### config.mk
export PLATFORM = asap7
export DESIGN_NAME = adc_serial_reader
export DESIGN_NICKNAME = d
export VERILOG_FILES = /design/src/rtl/adc_reader_pkg.sv /design/src/rtl/adc_serial_reader_sclk_timer.sv /design/src/rtl/adc_serial_reader.sv
export SDC_FILE = /design/constraint.sdc
export NUM_CORES = 1
export LEC_CHECK = 0
export ABC_CLOCK_PERIOD_IN_PS = 435
export CAP_MARGIN = 25
export CORE_ASPECT_RATIO = 1.25
export CORE_MARGIN = 1.2
export CORE_UTILIZATION = 56
export CORNER = WC
export CTS_BUF_LIST = BUFx8_ASAP7_75t_R BUFx16f_ASAP7_75t_R
export CTS_CLUSTER_DIAMETER = 5
export CTS_CLUSTER_SIZE = 12
export DETAILED_ROUTE_END_ITERATION = 6
export DONT_BUFFER_PORTS = 1
export GPL_TIMING_DRIVEN = 0
export MAX_ROUTING_LAYER = M5
export PLACE_DENSITY = 0.87
export SLEW_MARGIN = 40
export SYNTH_ARGS = -nofsm -noshare
export SYNTH_HDL_FRONTEND = slang
export SYNTH_HIERARCHICAL = 1
export SYNTH_MINIMUM_KEEP_SIZE = 0
export SYNTH_SLANG_ARGS = --single-unit
### constraint.sdc
# times in ps, capacitances in fF
create_clock -name clk -period 435 [get_ports clk]
set_input_delay 21.75 -clock clk [delete_from_list [all_inputs] [get_ports clk]]
set_output_delay 21.75 -clock clk [all_outputs]
set_load 2 [all_outputs]
### src/rtl/adc_reader_pkg.sv
// Shared types, default parameters and counter-width helpers for the serial ADC reader.
package adc_reader_pkg;

  // Frame sequencing states.
  typedef enum logic [1:0] {
    IDLE  = 2'd0,
    SETUP = 2'd1,
    SHIFT = 2'd2,
    GAP   = 2'd3
  } state_t;

  localparam int DATA_BITS_DEF = 12;
  localparam int NULL_BITS_DEF = 2;
  localparam int HALF_CYC_DEF  = 2;
  localparam int SETUP_CYC_DEF = 2;
  localparam int GAP_CYC_DEF   = 4;
  localparam int FRAME_BITS    = NULL_BITS_DEF + DATA_BITS_DEF;

  // Total SCLK bit periods in one conversion frame.
  function automatic int frame_bits(input int nulls, input int data);
    return nulls + data;
  endfunction

  // Bits needed to count 0..n-1; never narrower than one bit.
  function automatic int cnt_width(input int n);
    return (n > 1) ? $clog2(n) : 1;
  endfunction

  // Half-period counter counts 0..HALF_CYC-1.
  function automatic int half_cnt_width(input int half_cyc);
    return cnt_width(half_cyc);
  endfunction

  // Bit counter must hold 0..frame so it is sized for frame+1 values.
  function automatic int bit_cnt_width(input int frame);
    return cnt_width(frame + 1);
  endfunction

endpackage

### src/rtl/adc_serial_reader_sclk_timer.sv
// SCLK generator: counts half periods while enabled and flags the rising edge
// (data capture point) and the end of each high phase (bit boundary).
module adc_sclk_timer
  import adc_reader_pkg::*;
#(
  parameter int HALF_CYC = HALF_CYC_DEF
) (
  input  logic clk,
  input  logic reset,
  input  logic enable,
  output logic sclk,
  output logic rise_tick,
  output logic bit_done
);

  localparam int HW = half_cnt_width(HALF_CYC);

  logic [HW-1:0] half_cnt_reg;
  logic          sclk_reg;
  logic          half_end;

  assign half_end  = (half_cnt_reg == HW'(HALF_CYC - 1));
  // Both strobes describe what the coming edge does: rise = 0->1, done = 1->0.
  assign rise_tick = enable & half_end & ~sclk_reg;
  assign bit_done  = enable & half_end & sclk_reg;
  assign sclk      = sclk_reg;

  // Half-period counter and SCLK toggle; idle low whenever disabled.
  always_ff @(posedge clk) begin
    if (reset || !enable) begin
      half_cnt_reg <= '0;
      sclk_reg     <= 1'b0;
    end else if (half_end) begin
      half_cnt_reg <= '0;
      sclk_reg     <= ~sclk_reg;
    end else begin
      half_cnt_reg <= half_cnt_reg + HW'(1);
    end
  end

endmodule

### src/rtl/adc_serial_reader.sv
// Master-side reader for a 12-bit serial SAR ADC: frames CS_n/SCLK, shifts in
// null bits plus an MSB-first word and presents it with a one-cycle strobe.
module adc_serial_reader
  import adc_reader_pkg::*;
#(
  parameter int DATA_BITS = DATA_BITS_DEF,
  parameter int NULL_BITS = NULL_BITS_DEF,
  parameter int HALF_CYC  = HALF_CYC_DEF,
  parameter int SETUP_CYC = SETUP_CYC_DEF,
  parameter int GAP_CYC   = GAP_CYC_DEF
) (
  input  logic                 clk,
  input  logic                 reset,
  input  logic                 start,
  input  logic                 continuous,
  output logic                 adc_cs_n,
  output logic                 adc_sclk,
  input  logic                 adc_dout,
  output logic [DATA_BITS-1:0] sample,
  output logic                 sample_valid,
  output logic                 null_err,
  output logic                 busy
);

  localparam int NBITS   = frame_bits(NULL_BITS, DATA_BITS);
  localparam int BW      = bit_cnt_width(NBITS);
  localparam int CYC_MAX = (SETUP_CYC > GAP_CYC) ? SETUP_CYC : GAP_CYC;
  localparam int CW      = cnt_width(CYC_MAX);

  state_t                state_reg, state_next;
  logic [CW-1:0]         cyc_reg, cyc_next;
  logic [BW-1:0]         bit_reg, bit_next;
  logic                  cs_n_reg, cs_n_next;
  logic                  busy_reg, busy_next;
  logic                  valid_reg, valid_next;
  logic                  null_err_reg, null_err_next;
  logic                  null_bit_reg, null_bit_next;
  logic [DATA_BITS-1:0]  shreg_reg, shreg_next;
  logic [DATA_BITS-1:0]  sample_reg, sample_next;

  logic rise_tick;
  logic bit_done;

  adc_sclk_timer #(
    .HALF_CYC (HALF_CYC)
  ) u_sclk_timer (
    .clk       (clk),
    .reset     (reset),
    .enable    (state_reg == SHIFT),
    .sclk      (adc_sclk),
    .rise_tick (rise_tick),
    .bit_done  (bit_done)
  );

  assign adc_cs_n     = cs_n_reg;
  assign busy         = busy_reg;
  assign sample_valid = valid_reg;
  assign null_err     = null_err_reg;
  assign sample       = sample_reg;

  // State and datapath registers; reset aborts any partial frame silently.
  always_ff @(posedge clk) begin
    if (reset) begin
      state_reg    <= IDLE;
      cyc_reg      <= '0;
      bit_reg      <= '0;
      cs_n_reg     <= 1'b1;
      busy_reg     <= 1'b0;
      valid_reg    <= 1'b0;
      null_err_reg <= 1'b0;
      null_bit_reg <= 1'b0;
      shreg_reg    <= '0;
      sample_reg   <= '0;
    end else begin
      state_reg    <= state_next;
      cyc_reg      <= cyc_next;
      bit_reg      <= bit_next;
      cs_n_reg     <= cs_n_next;
      busy_reg     <= busy_next;
      valid_reg    <= valid_next;
      null_err_reg <= null_err_next;
      null_bit_reg <= null_bit_next;
      shreg_reg    <= shreg_next;
      sample_reg   <= sample_next;
    end
  end

  // Frame sequencing, bit capture and result publication.
  always_comb begin
    state_next    = state_reg;
    cyc_next      = cyc_reg;
    bit_next      = bit_reg;
    cs_n_next     = cs_n_reg;
    busy_next     = busy_reg;
    valid_next    = 1'b0;
    null_err_next = null_err_reg;
    null_bit_next = null_bit_reg;
    shreg_next    = shreg_reg;
    sample_next   = sample_reg;

    case (state_reg)
      IDLE: begin
        if (start || continuous) begin
          state_next = SETUP;
          cs_n_next  = 1'b0;
          busy_next  = 1'b1;
          cyc_next   = '0;
        end
      end

      SETUP: begin
        if (cyc_reg == CW'(SETUP_CYC - 1)) begin
          state_next = SHIFT;
          cyc_next   = '0;
        end else begin
          cyc_next = cyc_reg + CW'(1);
        end
      end

      SHIFT: begin
        // Only the last null bit matters; earlier ones are clocked and dropped.
        if (rise_tick) begin
          if (bit_reg < BW'(NULL_BITS)) begin
            if (bit_reg == BW'(NULL_BITS - 1)) begin
              null_bit_next = adc_dout;
            end
          end else begin
            shreg_next = {shreg_reg[DATA_BITS-2:0], adc_dout};
          end
        end
        if (bit_done) begin
          if (bit_reg == BW'(NBITS - 1)) begin
            bit_next      = '0;
            state_next    = GAP;
            cs_n_next     = 1'b1;
            sample_next   = shreg_reg;
            valid_next    = 1'b1;
            null_err_next = null_bit_reg;
            cyc_next      = '0;
          end else begin
            bit_next = bit_reg + BW'(1);
          end
        end
      end

      GAP: begin
        if (cyc_reg == CW'(GAP_CYC - 1)) begin
          cyc_next = '0;
          if (continuous) begin
            state_next = SETUP;
            cs_n_next  = 1'b0;
          end else begin
            state_next = IDLE;
            busy_next  = 1'b0;
          end
        end else begin
          cyc_next = cyc_reg + CW'(1);
        end
      end

      default: begin
        state_next = IDLE;
      end
    endcase
  end

endmodule

### asap7_excerpts/config.mk
# Excerpt of asap7/config.mk
# A value set with ?= is a default, which the design's own settings replace.
export DONT_USE_CELLS          = *x1p*_ASAP7* *xp*_ASAP7*
export DONT_USE_CELLS          += SDF* ICG*
export MIN_ROUTING_LAYER       ?= M2
export MIN_CLK_ROUTING_LAYER   ?= M4
export MAX_ROUTING_LAYER       ?= M7
### asap7_excerpts/tech.lef
# Excerpt of asap7/lef/asap7_tech_1x_201209.lef
LAYER M2
  TYPE ROUTING ;
  DIRECTION HORIZONTAL ;
  WIDTH 0.018 ;
  PITCH 0.045 0.036 ;
END M2
LAYER M3
  TYPE ROUTING ;
  DIRECTION VERTICAL ;
  PITCH 0.036 ;
  WIDTH 0.018 ;
END M3
LAYER M4
  TYPE ROUTING ;
  DIRECTION HORIZONTAL ;
  PITCH 0.048 ;
  WIDTH 0.024 ;
END M4
LAYER M5
  TYPE ROUTING ;
  DIRECTION VERTICAL ;
  PITCH 0.048 ;
  WIDTH 0.024 ;
END M5
LAYER M6
  TYPE ROUTING ;
  DIRECTION HORIZONTAL ;
  PITCH 0.064 ;
  WIDTH 0.032 ;
END M6
LAYER M7
  TYPE ROUTING ;
  DIRECTION VERTICAL ;
  PITCH 0.064 ;
  WIDTH 0.032 ;
  TYPE ROUTING ;
  DIRECTION VERTICAL ;
END M7
# Excerpt of asap7/lef/asap7sc7p5t_28_R_1x_220121a.lef
SITE asap7sc7p5t
  CLASS CORE ;
  SIZE 0.054 BY 0.270 ;
END asap7sc7p5t
### asap7_excerpts/setRC.tcl
# Excerpt of asap7/setRC.tcl
# kohm/um and fF/um, for estimates until the routed wires are extracted.
set_layer_rc -layer M2 -resistance 4.62311E-02 -capacitance 1.84542E-01
set_layer_rc -layer M3 -resistance 3.63251E-02 -capacitance 1.53955E-01
set_layer_rc -layer M4 -resistance 2.03083E-02 -capacitance 1.89434E-01
set_layer_rc -layer M5 -resistance 1.93005E-02 -capacitance 1.71593E-01
set_layer_rc -layer M6 -resistance 1.18619E-02 -capacitance 1.76146E-01
set_layer_rc -layer M7 -resistance 1.25311E-02 -capacitance 1.47030E-01
set_wire_rc -signal -resistance 3.23151E-02 -capacitance 1.73323E-01
set_wire_rc -clock -resistance 5.13971E-02 -capacitance 1.44549E-01
### asap7_excerpts/cells.lib
/* Parts of the Liberty data used for synthesis and timing (excerpt, values as in the source).
   Cells: for some kinds of gate, the type with the most instances after synthesis. Some cells of
   the worst setup path after synthesis are included. Some of that path's arcs have their delay
   table, with only the index points near the path's slews and loads. Of an arc's conditions, only
   those that set its delay on the path are kept. Further tables are examples, with their first few
   index points only. Units and nominal conditions, the same in each file, are given once.
   Everything else is left out. */
/* asap7/lib/NLDM/asap7sc7p5t_INVBUF_RVT_SS_nldm_220122.lib.gz */
library (asap7sc7p5t_INVBUF_RVT_SS_nldm_211120) {
  delay_model : table_lookup;
  capacitive_load_unit (1,ff);
  leakage_power_unit : "1pW";
  time_unit : "1ps";
  voltage_unit : "1V";
  nom_temperature : 100;
  nom_voltage : 0.63;
  operating_conditions (PVT_0P63V_100C) {
    process : 1;
    temperature : 100;
    voltage : 0.63;
  }
  lu_table_template (delay_template_7x7_x1) {
    variable_1 : input_net_transition;
    variable_2 : total_output_net_capacitance;
  }
  cell (BUFx6f_ASAP7_75t_R) {
    area : 0.1458;
    leakage_power () {
      value : 5657.71;
    }
    pin (Y) {
      direction : output;
      function : "A";
      max_capacitance : 184.32;
      timing () {
        related_pin : "A";
        timing_sense : positive_unate;
        timing_type : combinational;
        cell_rise (delay_template_7x7_x1) {
          index_1 ("10, 20, 40, 80");
          index_2 ("2.88, 5.76, 11.52");
          values ( \
            "22.4354, 26.2877, 32.9521", \
            "26.0903, 29.8465, 36.5101", \
            "32.6793, 36.4116, 43.1712", \
            "41.9632, 45.89, 52.7456" \
          );
        }
      }
    }
    pin (A) {
      direction : input;
      capacitance : 1.11924;
    }
  }
  cell (INVx1_ASAP7_75t_R) {
    area : 0.04374;
    leakage_power () {
      value : 707.158;
    }
    pin (Y) {
      direction : output;
      function : "!A";
      max_capacitance : 46.08;
      timing () {
        related_pin : "A";
        timing_sense : negative_unate;
        timing_type : combinational;
        cell_fall (delay_template_7x7_x1) {
          index_1 ("10, 20, 40, 80");
          index_2 ("0.72, 1.44");
          values ( \
            "10.0385, 13.475", \
            "13.3213, 17.2632", \
            "17.9629, 23.5335", \
            "24.2246, 32.2549" \
          );
        }
      }
    }
    pin (A) {
      direction : input;
      capacitance : 0.578766;
    }
  }
}
/* asap7/lib/NLDM/asap7sc7p5t_OA_RVT_SS_nldm_211120.lib.gz */
library (asap7sc7p5t_OA_RVT_SS_nldm_211120) {
  lu_table_template (delay_template_7x7_x1) {
    variable_1 : input_net_transition;
    variable_2 : total_output_net_capacitance;
  }
  cell (OA211x2_ASAP7_75t_R) {
    area : 0.11664;
    pin (Y) {
      direction : output;
      function : "(A1 * B * C) + (A2 * B * C)";
      max_capacitance : 92.16;
      timing () {
        related_pin : "B";
        timing_sense : positive_unate;
        timing_type : combinational;
        when : "(A1 * !A2 * C)";
        cell_rise (delay_template_7x7_x1) {
          index_1 ("20, 40");
          index_2 ("1.44, 2.88");
          values ( \
            "42.9015, 49.4173", \
            "48.0849, 54.5806" \
          );
        }
      }
    }
    pin (A1) {
      direction : input;
      capacitance : 0.452518;
    }
    pin (A2) {
      direction : input;
      capacitance : 0.481403;
    }
    pin (B) {
      direction : input;
      capacitance : 0.364942;
    }
    pin (C) {
      direction : input;
      capacitance : 0.375156;
    }
  }
  cell (OAI22x1_ASAP7_75t_R) {
    area : 0.1458;
    leakage_power () {
      value : 2409.13;
    }
    pin (Y) {
      direction : output;
      function : "(!A1 * !A2) + (!B1 * !B2)";
      max_capacitance : 46.08;
    }
    pin (A1) {
      direction : input;
      capacitance : 0.986373;
    }
    pin (A2) {
      direction : input;
      capacitance : 1.12479;
    }
    pin (B1) {
      direction : input;
      capacitance : 0.900174;
    }
    pin (B2) {
      direction : input;
      capacitance : 1.03847;
    }
  }
}
/* asap7/lib/NLDM/asap7sc7p5t_SEQ_RVT_SS_nldm_220123.lib */
library (asap7sc7p5t_SEQ_RVT_SS_nldm_220123) {
  lu_table_template (delay_template_7x7) {
    variable_1 : input_net_transition;
    variable_2 : total_output_net_capacitance;
  }
  power_lut_template (passive_power_template_7x1) {
    variable_1 : input_transition_time;
  }
  cell (DFFHQNx1_ASAP7_75t_R) {
    area : 0.2916;
    leakage_power () {
      value : 3148.24;
    }
    pin (QN) {
      direction : output;
      function : "IQN";
      max_capacitance : 46.08;
      timing () {
        related_pin : "CLK";
        timing_sense : non_unate;
        timing_type : rising_edge;
        cell_fall (delay_template_7x7) {
          index_1 ("5, 10, 20");
          index_2 ("1.44, 2.88, 5.76");
          values ( \
            "77.2515, 90.3294, 109.369", \
            "79.0601, 92.1511, 111.196", \
            "82.6789, 95.7604, 114.813" \
          );
        }
      }
    }
    pin (CLK) {
      direction : input;
      capacitance : 0.446638;
      internal_power () {
        when : "(!D * !QN)";
        fall_power (passive_power_template_7x1) {
          index_1 ("5, 10");
          values ( \
            "0.451302, 0.449199" \
          );
        }
      }
    }
    pin (D) {
      direction : input;
      capacitance : 0.524726;
    }
    ff (IQN,IQNN) {
      clocked_on : "CLK";
      next_state : "!D";
    }
  }
}
/* asap7/lib/NLDM/asap7sc7p5t_SIMPLE_RVT_SS_nldm_211120.lib.gz */
library (asap7sc7p5t_SIMPLE_RVT_SS_nldm_211120) {
  lu_table_template (delay_template_7x7_x1) {
    variable_1 : input_net_transition;
    variable_2 : total_output_net_capacitance;
  }
  cell (AND2x2_ASAP7_75t_R) {
    area : 0.08748;
    pin (Y) {
      direction : output;
      function : "(A * B)";
      max_capacitance : 92.16;
      timing () {
        related_pin : "A";
        timing_sense : positive_unate;
        timing_type : combinational;
        cell_rise (delay_template_7x7_x1) {
          index_1 ("40, 80, 160");
          index_2 ("1.44, 2.88");
          values ( \
            "37.2507, 42.8406", \
            "44.7784, 50.621", \
            "55.4536, 61.563" \
          );
        }
      }
    }
    pin (A) {
      direction : input;
      capacitance : 0.447496;
    }
    pin (B) {
      direction : input;
      capacitance : 0.490388;
    }
  }
  cell (NAND2x1_ASAP7_75t_R) {
    area : 0.08748;
    leakage_power () {
      value : 1019.9;
    }
    pin (Y) {
      direction : output;
      function : "(!A) + (!B)";
      max_capacitance : 46.08;
      timing () {
        related_pin : "B";
        timing_sense : negative_unate;
        timing_type : combinational;
        cell_rise (delay_template_7x7_x1) {
          index_1 ("10, 20");
          index_2 ("0.72, 1.44");
          values ( \
            "13.9611, 18.9133", \
            "17.548, 22.3197" \
          );
        }
      }
    }
    pin (A) {
      direction : input;
      capacitance : 0.924899;
    }
    pin (B) {
      direction : input;
      capacitance : 0.924444;
    }
  }
  cell (OR4x1_ASAP7_75t_R) {
    area : 0.10206;
    pin (Y) {
      direction : output;
      function : "(A) + (B) + (C) + (D)";
      max_capacitance : 46.08;
      timing () {
        related_pin : "C";
        timing_sense : positive_unate;
        timing_type : combinational;
        cell_fall (delay_template_7x7_x1) {
          index_1 ("10, 20, 40");
          index_2 ("0.72, 1.44");
          values ( \
            "56.8317, 63.1459", \
            "58.7006, 65.0076", \
            "62.1578, 68.4598" \
          );
        }
      }
    }
    pin (A) {
      direction : input;
      capacitance : 0.553988;
    }
    pin (B) {
      direction : input;
      capacitance : 0.50988;
    }
    pin (C) {
      direction : input;
      capacitance : 0.505853;
    }
    pin (D) {
      direction : input;
      capacitance : 0.524946;
    }
  }
}
---- Word-level counts from Yosys, hierarchy flattened ----
Cells that the tools add are included.
operators by class
  $add $sub $neg .......................... 3
  magnitude comparators ................... 1
  equality and inequality tests ........... 14
  multiplexer cells ....................... 25
  bitwise operators ....................... 7
  reductions and logical operators ........ 16
operators by type and width
  cell                                                        count
  two-way mux 2 bit                                           10
  one-hot mux 2 bit (4 select lines)                          2
  != test 2 bit, second input constant                        7
  two-way mux 1 bit                                           10
  AND reduction 3 bit                                         3
  AND reduction 4 bit                                         2
  == test 2 bit, second input constant                        3
  AND reduction 6 bit                                         1
  AND reduction 5 bit                                         1
  adder 4 x 1 -> 4 bit, second input constant                 1
  == test 2 x 1 -> 1 bit, second input constant               2
  == test 4 x 1 -> 1 bit, second input constant               1
  == test 4 bit, second input constant                        1
  less-than comparator 4 x 2 -> 1 bit, second input constant  1
  two-way mux 4 bit                                           1
  inverter 1 bit                                              4
  AND 1 bit                                                   3
  one-hot mux 1 bit (3 select lines)                          1
  nonzero test 3 bit                                          1
  OR reduction 3 bit                                          1
  adder 2 x 1 -> 2 bit, second input constant                 1
  logical NOT 2 bit                                           1
  logical OR 1 bit                                            2
  one-hot mux 1 bit (2 select lines)                          1
  5 further kinds                                             5
storage, ports and cells
  register bits after elaboration ......... 39
  input port bits ......................... 5
  output and inout port bits .............. 17
  word-level logic and storage cells ...... 78

---- Depth between registers and ports, before layout ----
  word-level depth ........................ 5
  gate-level depth with buffers ........... 10
  depth with buffers taken out ............ 7

---- Modules after synthesis ----
The synthesis kept the hierarchy.
by module, submodules not included
  module             times used  cells each  area each (sq um)  sequential area each (sq um)
  adc_serial_reader  1           188         25.602             10.789
  adc_sclk_timer     1           10          1.283              0.583

---- Worst setup path after synthesis ----
OpenSTA, ideal clock, no wires.
  path kind ............................... reg-to-reg
  start point ............................. register state_reg[1]
  end point ............................... register shreg_reg[3]
  library setup time ...................... 26.8 ps
  arrival ................................. 413.5 ps
  required time ........................... 408.2 ps
  slack ................................... -5.4 ps
  cell stages (with the launch flop) ...... 11
  path buffers ............................ 3
  period minus slack after synthesis ...... 440.4 ps
  cells stage by stage .................... DFFHQNx1 > INVx2 > AND2x2 > AND3x1 > INVx1 > OR4x1 > BUFx6f > BUFx12f > NAND2x1 > OA211x2 > BUFx6f
between the ends
  word-level cells in the longest chain between the ends .. 4
RTL lines
  element                               RTL line                            RTL
  start: declaration                    adc_serial_reader.sv:30             state_t state_reg, state_next;
  start signal: assignment              adc_serial_reader.sv:75             state_reg <= state_next;
  == test 2 bit                         adc_serial_reader.sv:49             .enable (state_reg == SHIFT),
  AND 1 bit (2 in series)               adc_serial_reader_sclk_timer.sv:24  assign rise_tick = enable & half_end & ~sclk_reg;
  named net rise_tick                   adc_serial_reader.sv:41             logic rise_tick;
  AND reduction 3 bit (no source line)  n/a
  end signal: assignment                adc_serial_reader.sv:83             shreg_reg <= shreg_next;
  end: declaration                      adc_serial_reader.sv:38             logic [DATA_BITS-1:0] shreg_reg, shreg_next;
The timed path passes the listed nets, and every way through them passes these cells.
A chain may end at the register's enable or synchronous reset.

---- Final worst setup path ----
  start point ............................. register state_reg[1]
  end point ............................... register shreg_reg[0]
The elaborated chain is that of the path after synthesis.

---- Use of the excerpt's cells after synthesis ----
cells by type
  cell type         count  total area (sq um)
  DFFHQNx1          39     11.372
  INVx1             39     1.706
  BUFx6f            17     2.479
  NAND2x1           14     1.225
  OAI22x1           13     1.895
  OA211x2           13     1.516
  OR4x1             5      0.510
  AND2x2            2      0.175
  other types (25)  56     6.007
  total             198    26.886

---- Worst setup path after synthesis, arc by arc ----
OpenSTA, ideal clock, no wires.
launch
  path kind ............................... reg-to-reg
  clock arrival at the launching flip-flop .. 0.0 ps
arcs
  cell type  arc        edge in and out  input slew (ps)  fanout  load capacitance (fF)  cell delay (ps)
  DFFHQNx1   CLK to QN  rise to fall     0.0              2       1.61                   77.0
  INVx2      A to Y     fall to rise     41.9             8       4.66                   32.8
  AND2x2     A to Y     rise to rise     41.8             5       2.57                   42.0
  AND3x1     C to Y     rise to rise     26.7             2       1.09                   41.7
  INVx1      A to Y     rise to fall     26.6             1       0.51                   13.5
  OR4x1      C to Y     fall to fall     12.7             1       1.12                   60.8
  BUFx6f     A to Y     fall to fall     26.6             6       6.99                   35.7
  BUFx12f    A to Y     fall to fall     19.2             10      8.36                   30.4
  NAND2x1    B to Y     fall to rise     15.1             1       0.36                   13.4
  OA211x2    B to Y     rise to rise     26.1             1       1.12                   43.0
  BUFx6f     A to Y     rise to rise     20.4             1       0.52                   23.2
at the end point
  arrival ................................. 413.5 ps
  required time ........................... 408.2 ps
  slack ................................... -5.4 ps

==> impl_metrics.prom <==
# TYPE chip_impl_metric gauge
chip_impl_metric{name="largest_net_degree_at_the_start_of_global_routing",unit=""} 13
chip_impl_metric{name="max-cap-violations",unit=""} 0
chip_impl_metric{name="yosysWarnings",unit=""} 33
chip_impl_info{name="worst_hold_path_type",value="input port to flop"} 1
chip_impl_metric{name="via_count_of_the_first_global_routing_pass",unit=""} 1529
chip_impl_metric{name="route.detailed.wl_per_inst",unit="um"} 1.45
chip_impl_metric{name="rows",unit=""} 28
chip_impl_metric{name="synth_area_per_cell",unit="um2"} 0.136
chip_impl_info{name="startpoint_type",value="flop"} 1
chip_impl_metric{name="clk_sinks",unit=""} 39
chip_impl_metric{name="setup_viol",unit=""} 0
chip_impl_metric{name="final.period_utilization",unit="%"} 98.5
chip_impl_info{name="critical_path.reg2reg.endpoint",value="shreg_reg[0]"} 1
chip_impl_metric{name="clkTransAtPathRegs",unit="ps"} 23
chip_impl_info{name="worst_setup_path_end_kind",value="flop"} 1
chip_impl_metric{name="design.die.area",unit="um2"} 87.2
chip_impl_metric{name="m4_length",unit="um"} 16
chip_impl_metric{name="register_area",unit="um2"} 11.4
chip_impl_metric{name="floorplan.die.width",unit="um"} 8.60
chip_impl_info{name="timing.hold.worst.start",value="reset"} 1
chip_impl_metric{name="syn-instance-count",unit=""} 198
chip_impl_metric{name="fp.dieH",unit="um"} 10.1
chip_impl_metric{name="leakage",unit="nW"} 426
chip_impl_metric{name="post_synthesis_net_count",unit=""} 203
chip_impl_metric{name="required",unit="ps"} 486
chip_impl_metric{name="max_slew_margin",unit="%"} 73.1
chip_impl_info{name="start_point_of_the_critical_path",value="state_reg[1]"} 1
chip_impl_info{name="worstReg2RegStart",value="state_reg[1]"} 1
chip_impl_metric{name="synth.ff_latch_count",unit=""} 39
chip_impl_metric{name="fmax",unit="GHz"} 2.34
chip_impl_info{name="ys.flop_type",value="DFFHQNx1_ASAP7_75t_R"} 1
chip_impl_metric{name="multi_input_comb_area",unit="um2"} 10.7
chip_impl_metric{name="portBuffers",unit=""} 0
chip_impl_metric{name="finalInstanceArea",unit="um2"} 30.3
chip_impl_metric{name="async_sr_flop_fraction",unit="%"} 0
chip_impl_metric{name="post-dp-hpwl",unit="um"} 273
chip_impl_metric{name="drv_slew",unit=""} 0
chip_impl_metric{name="worstRegToRegCells",unit=""} 10
chip_impl_metric{name="area_growth_from_synthesis_to_final_layout",unit="%"} 12.5
chip_impl_metric{name="floorplan.io_pins",unit=""} 22
chip_impl_metric{name="worst-slew-pin-transition",unit="ps"} 86.1
chip_impl_metric{name="r2r_setup_slack",unit="ps"} 7
chip_impl_metric{name="postRouteWirelength",unit="um"} 386
chip_impl_metric{name="total_power",unit="W"} 0.000164
chip_impl_metric{name="final.setup_skew",unit="ps"} 3.42
chip_impl_metric{name="place.gp.congestion",unit=""} 0.498
chip_impl_metric{name="n_antenna_cell",unit=""} 0
chip_impl_metric{name="n_fill_cell",unit=""} 229
chip_impl_metric{name="drc",unit=""} 0
chip_impl_metric{name="cts-buffers-inserted",unit=""} 5
chip_impl_metric{name="layout_min_cycle_time",unit="ps"} 428
chip_impl_metric{name="setup_slack_at_placement",unit="ps"} -19.2
chip_impl_metric{name="worstPathMaxFanout",unit=""} 6
chip_impl_info{name="clockRootBuffer",value="BUFx8_ASAP7_75t_R"} 1
chip_impl_metric{name="floorplan.initialDensity",unit="%"} 58.3
chip_impl_metric{name="mappedNetlistArea",unit="um2"} 26.9
chip_impl_metric{name="drt-initial-drc-count",unit=""} 22
chip_impl_metric{name="m2Wirelength",unit="um"} 146
chip_impl_metric{name="worstSkewPairLatency",unit="ps"} 68
chip_impl_info{name="rsz0062_at_grt",value="yes"} 1
chip_impl_metric{name="post_route_antenna_net_violation_count",unit=""} 0
chip_impl_metric{name="ys_seq_area_share",unit="%"} 42.3
chip_impl_metric{name="vias_per_cell",unit=""} 5.92
chip_impl_metric{name="drive_gt1_share",unit="%"} 31.8
chip_impl_metric{name="min_delay_path_depth",unit=""} 3
chip_impl_metric{name="postLayoutCoreUtil",unit="%"} 65.6
chip_impl_metric{name="placed_cell_area",unit="um2"} 28.6
chip_impl_info{name="status",value="completed"} 1
chip_impl_metric{name="firstDrtPassIters",unit=""} 2
chip_impl_metric{name="final-hold-violation-count",unit=""} 0
chip_impl_metric{name="synth_cell_type_count",unit=""} 33
chip_impl_metric{name="htree_levels",unit=""} 2
chip_impl_metric{name="finalNetCount",unit=""} 215
chip_impl_metric{name="m3_length",unit="um"} 205
chip_impl_metric{name="grt_first_pass_wirelength",unit="um"} 656
chip_impl_metric{name="power_density",unit="nW/um2"} 5410
chip_impl_info{name="tritoncts_clock_tree",value="built"} 1
chip_impl_info{name="hold_path_end",value="bit_reg[3]"} 1
chip_impl_metric{name="num_vias",unit=""} 1580
chip_impl_metric{name="clockBufferDepth",unit=""} 2
chip_impl_metric{name="grt_remaining_overflow",unit=""} 0
chip_impl_metric{name="placeable_core_region",unit="um2"} 46.1
chip_impl_metric{name="grt.total_usage",unit="%"} 7.61
chip_impl_metric{name="final_critical_path_setup_slack",unit="ps"} 6.74
chip_impl_metric{name="worstPathArrival",unit="ps"} 479
chip_impl_metric{name="irDropWorstVdd",unit="mV"} 1.94
chip_impl_info{name="critPathKind",value="flop to flop"} 1
[worst max path at each step]
stage                         to  cells after the start
global route        shreg_reg[5]                     10
detailed placement  shreg_reg[7]                     10
floorplan           shreg_reg[3]                     10
global placement    shreg_reg[9]                     10
finish              shreg_reg[0]                     10
CTS                 shreg_reg[7]                     10
[kinds of logic (layout without fill, tap and decap cells)]
group | after synthesis | in the layout | share of synthesized area (%)
xor gates and xnor gates | 2 | 2 | 1.25
DFF | 39 | 39 | 42.3
and+or+nand+nor | 43 | 43 | 15.0
AOI/OAI and AO/OA | 47 | 47 | 22.0
buffers and inverters | 67 | 80 | 19.5
[Yosys cell counts (3+ instances only)]
cell type	number	area share, %
BUFx2_ASAP7_75t_R	3	0.81
OA211x2_ASAP7_75t_R	13	5.6
BUFx3_ASAP7_75t_R	3	0.98
NOR2x1_ASAP7_75t_R	3	0.98
AOI21x1_ASAP7_75t_R	5	2.2
AO21x1_ASAP7_75t_R	5	1.6
AND3x1_ASAP7_75t_R	9	2.9
DFFHQNx1_ASAP7_75t_R	39	42
OAI22x1_ASAP7_75t_R	13	7.0
NAND2x1_ASAP7_75t_R	14	4.6
OA21x2_ASAP7_75t_R	3	1.1
OAI21x1_ASAP7_75t_R	3	1.3
OR4x1_ASAP7_75t_R	5	1.9
INVx1_ASAP7_75t_R	39	6.3
BUFx6f_ASAP7_75t_R	17	9.2
[power breakdown]
part	internal, W	leakage, nW	switching, W
clock network	0.0000324	19.0	0.0000285
logic	0.00000728	307	0.00000826
registers	0.0000858	99.6	0.000000912
total	0.000125	426	0.0000377
[stage by stage]
step	TNS, ps	hold WS, ps	std cells
6_report	0	3.45	267
5_1_grt	-42.4	3.56	267
4_1_cts	0	2.80	267
3_5_place_dp	-268	14.1	254
3_3_place_gp	-203	14.0	254
2_1_floorplan	0	13.1	198
[routing by layer]
layer / vias to the layer above / GRT usage, % / part of all wire [%]
M7: - / - / 0
M6: 0 / - / 0
M5: 0 / 2.60 / 4.1
M4: 15 / 1.75 / 4.1
M3: 55 / 12.6 / 53
M2: 848 / 11.4 / 38
M1: 662 / - / -
[repair_timing]
| action | CTS | global route |
|---|---|---|
| setup buffers | 2 | 5 |
| pin swaps | 0 | 14 |
| gates cloned | 0 | 1 |
| endpoints found under the setup margin | 23 | 21 |
| hold buffers | 3 | 0 |
| endpoints found under the hold margin | 9 | 0 |
| resized for setup | 1 | 12 |
[final cells by class]
cell class | count | share of cell area [%]
Tap cell | 56 | 5.40
Sequential cell | 39 | 37.6
Clock buffer | 5 | 2.89
Timing Repair Buffer | 11 | 3.28
Inverter | 42 | 6.27
Multi-Input combinational cell | 92 | 35.2
Clock inverter | 3 | 0.627
Buffer | 19 | 8.72
[critical path: stages, from the launching register on]
cell and delay (ps):
DFFHQNx1_ASAP7_75t_R 86, INVx2_ASAP7_75t_R 25, AND2x4_ASAP7_75t_R 34, AND3x1_ASAP7_75t_R 41
INVx1_ASAP7_75t_R 15, OR4x1_ASAP7_75t_R 63, BUFx6f_ASAP7_75t_R 36, BUFx3_ASAP7_75t_R 29
NAND2x1_ASAP7_75t_R 13, OA211x2_ASAP7_75t_R 44, BUFx6f_ASAP7_75t_R 24
[cells in the final DEF, fill, tap and decap left out, types with 5 or more instances in the layout]
cell type             count
AO21x1_ASAP7_75t_R        5
AOI21x1_ASAP7_75t_R       5
OR4x1_ASAP7_75t_R         5
BUFx2_ASAP7_75t_R         9
BUFx3_ASAP7_75t_R         5
NAND2x1_ASAP7_75t_R      14
BUFx6f_ASAP7_75t_R       13
BUFx8_ASAP7_75t_R         5
AND3x1_ASAP7_75t_R        8
INVx1_ASAP7_75t_R        40
OAI22x1_ASAP7_75t_R      13
OA211x2_ASAP7_75t_R      13
DFFHQNx1_ASAP7_75t_R     39
Power figures use the tool's default switching activity.
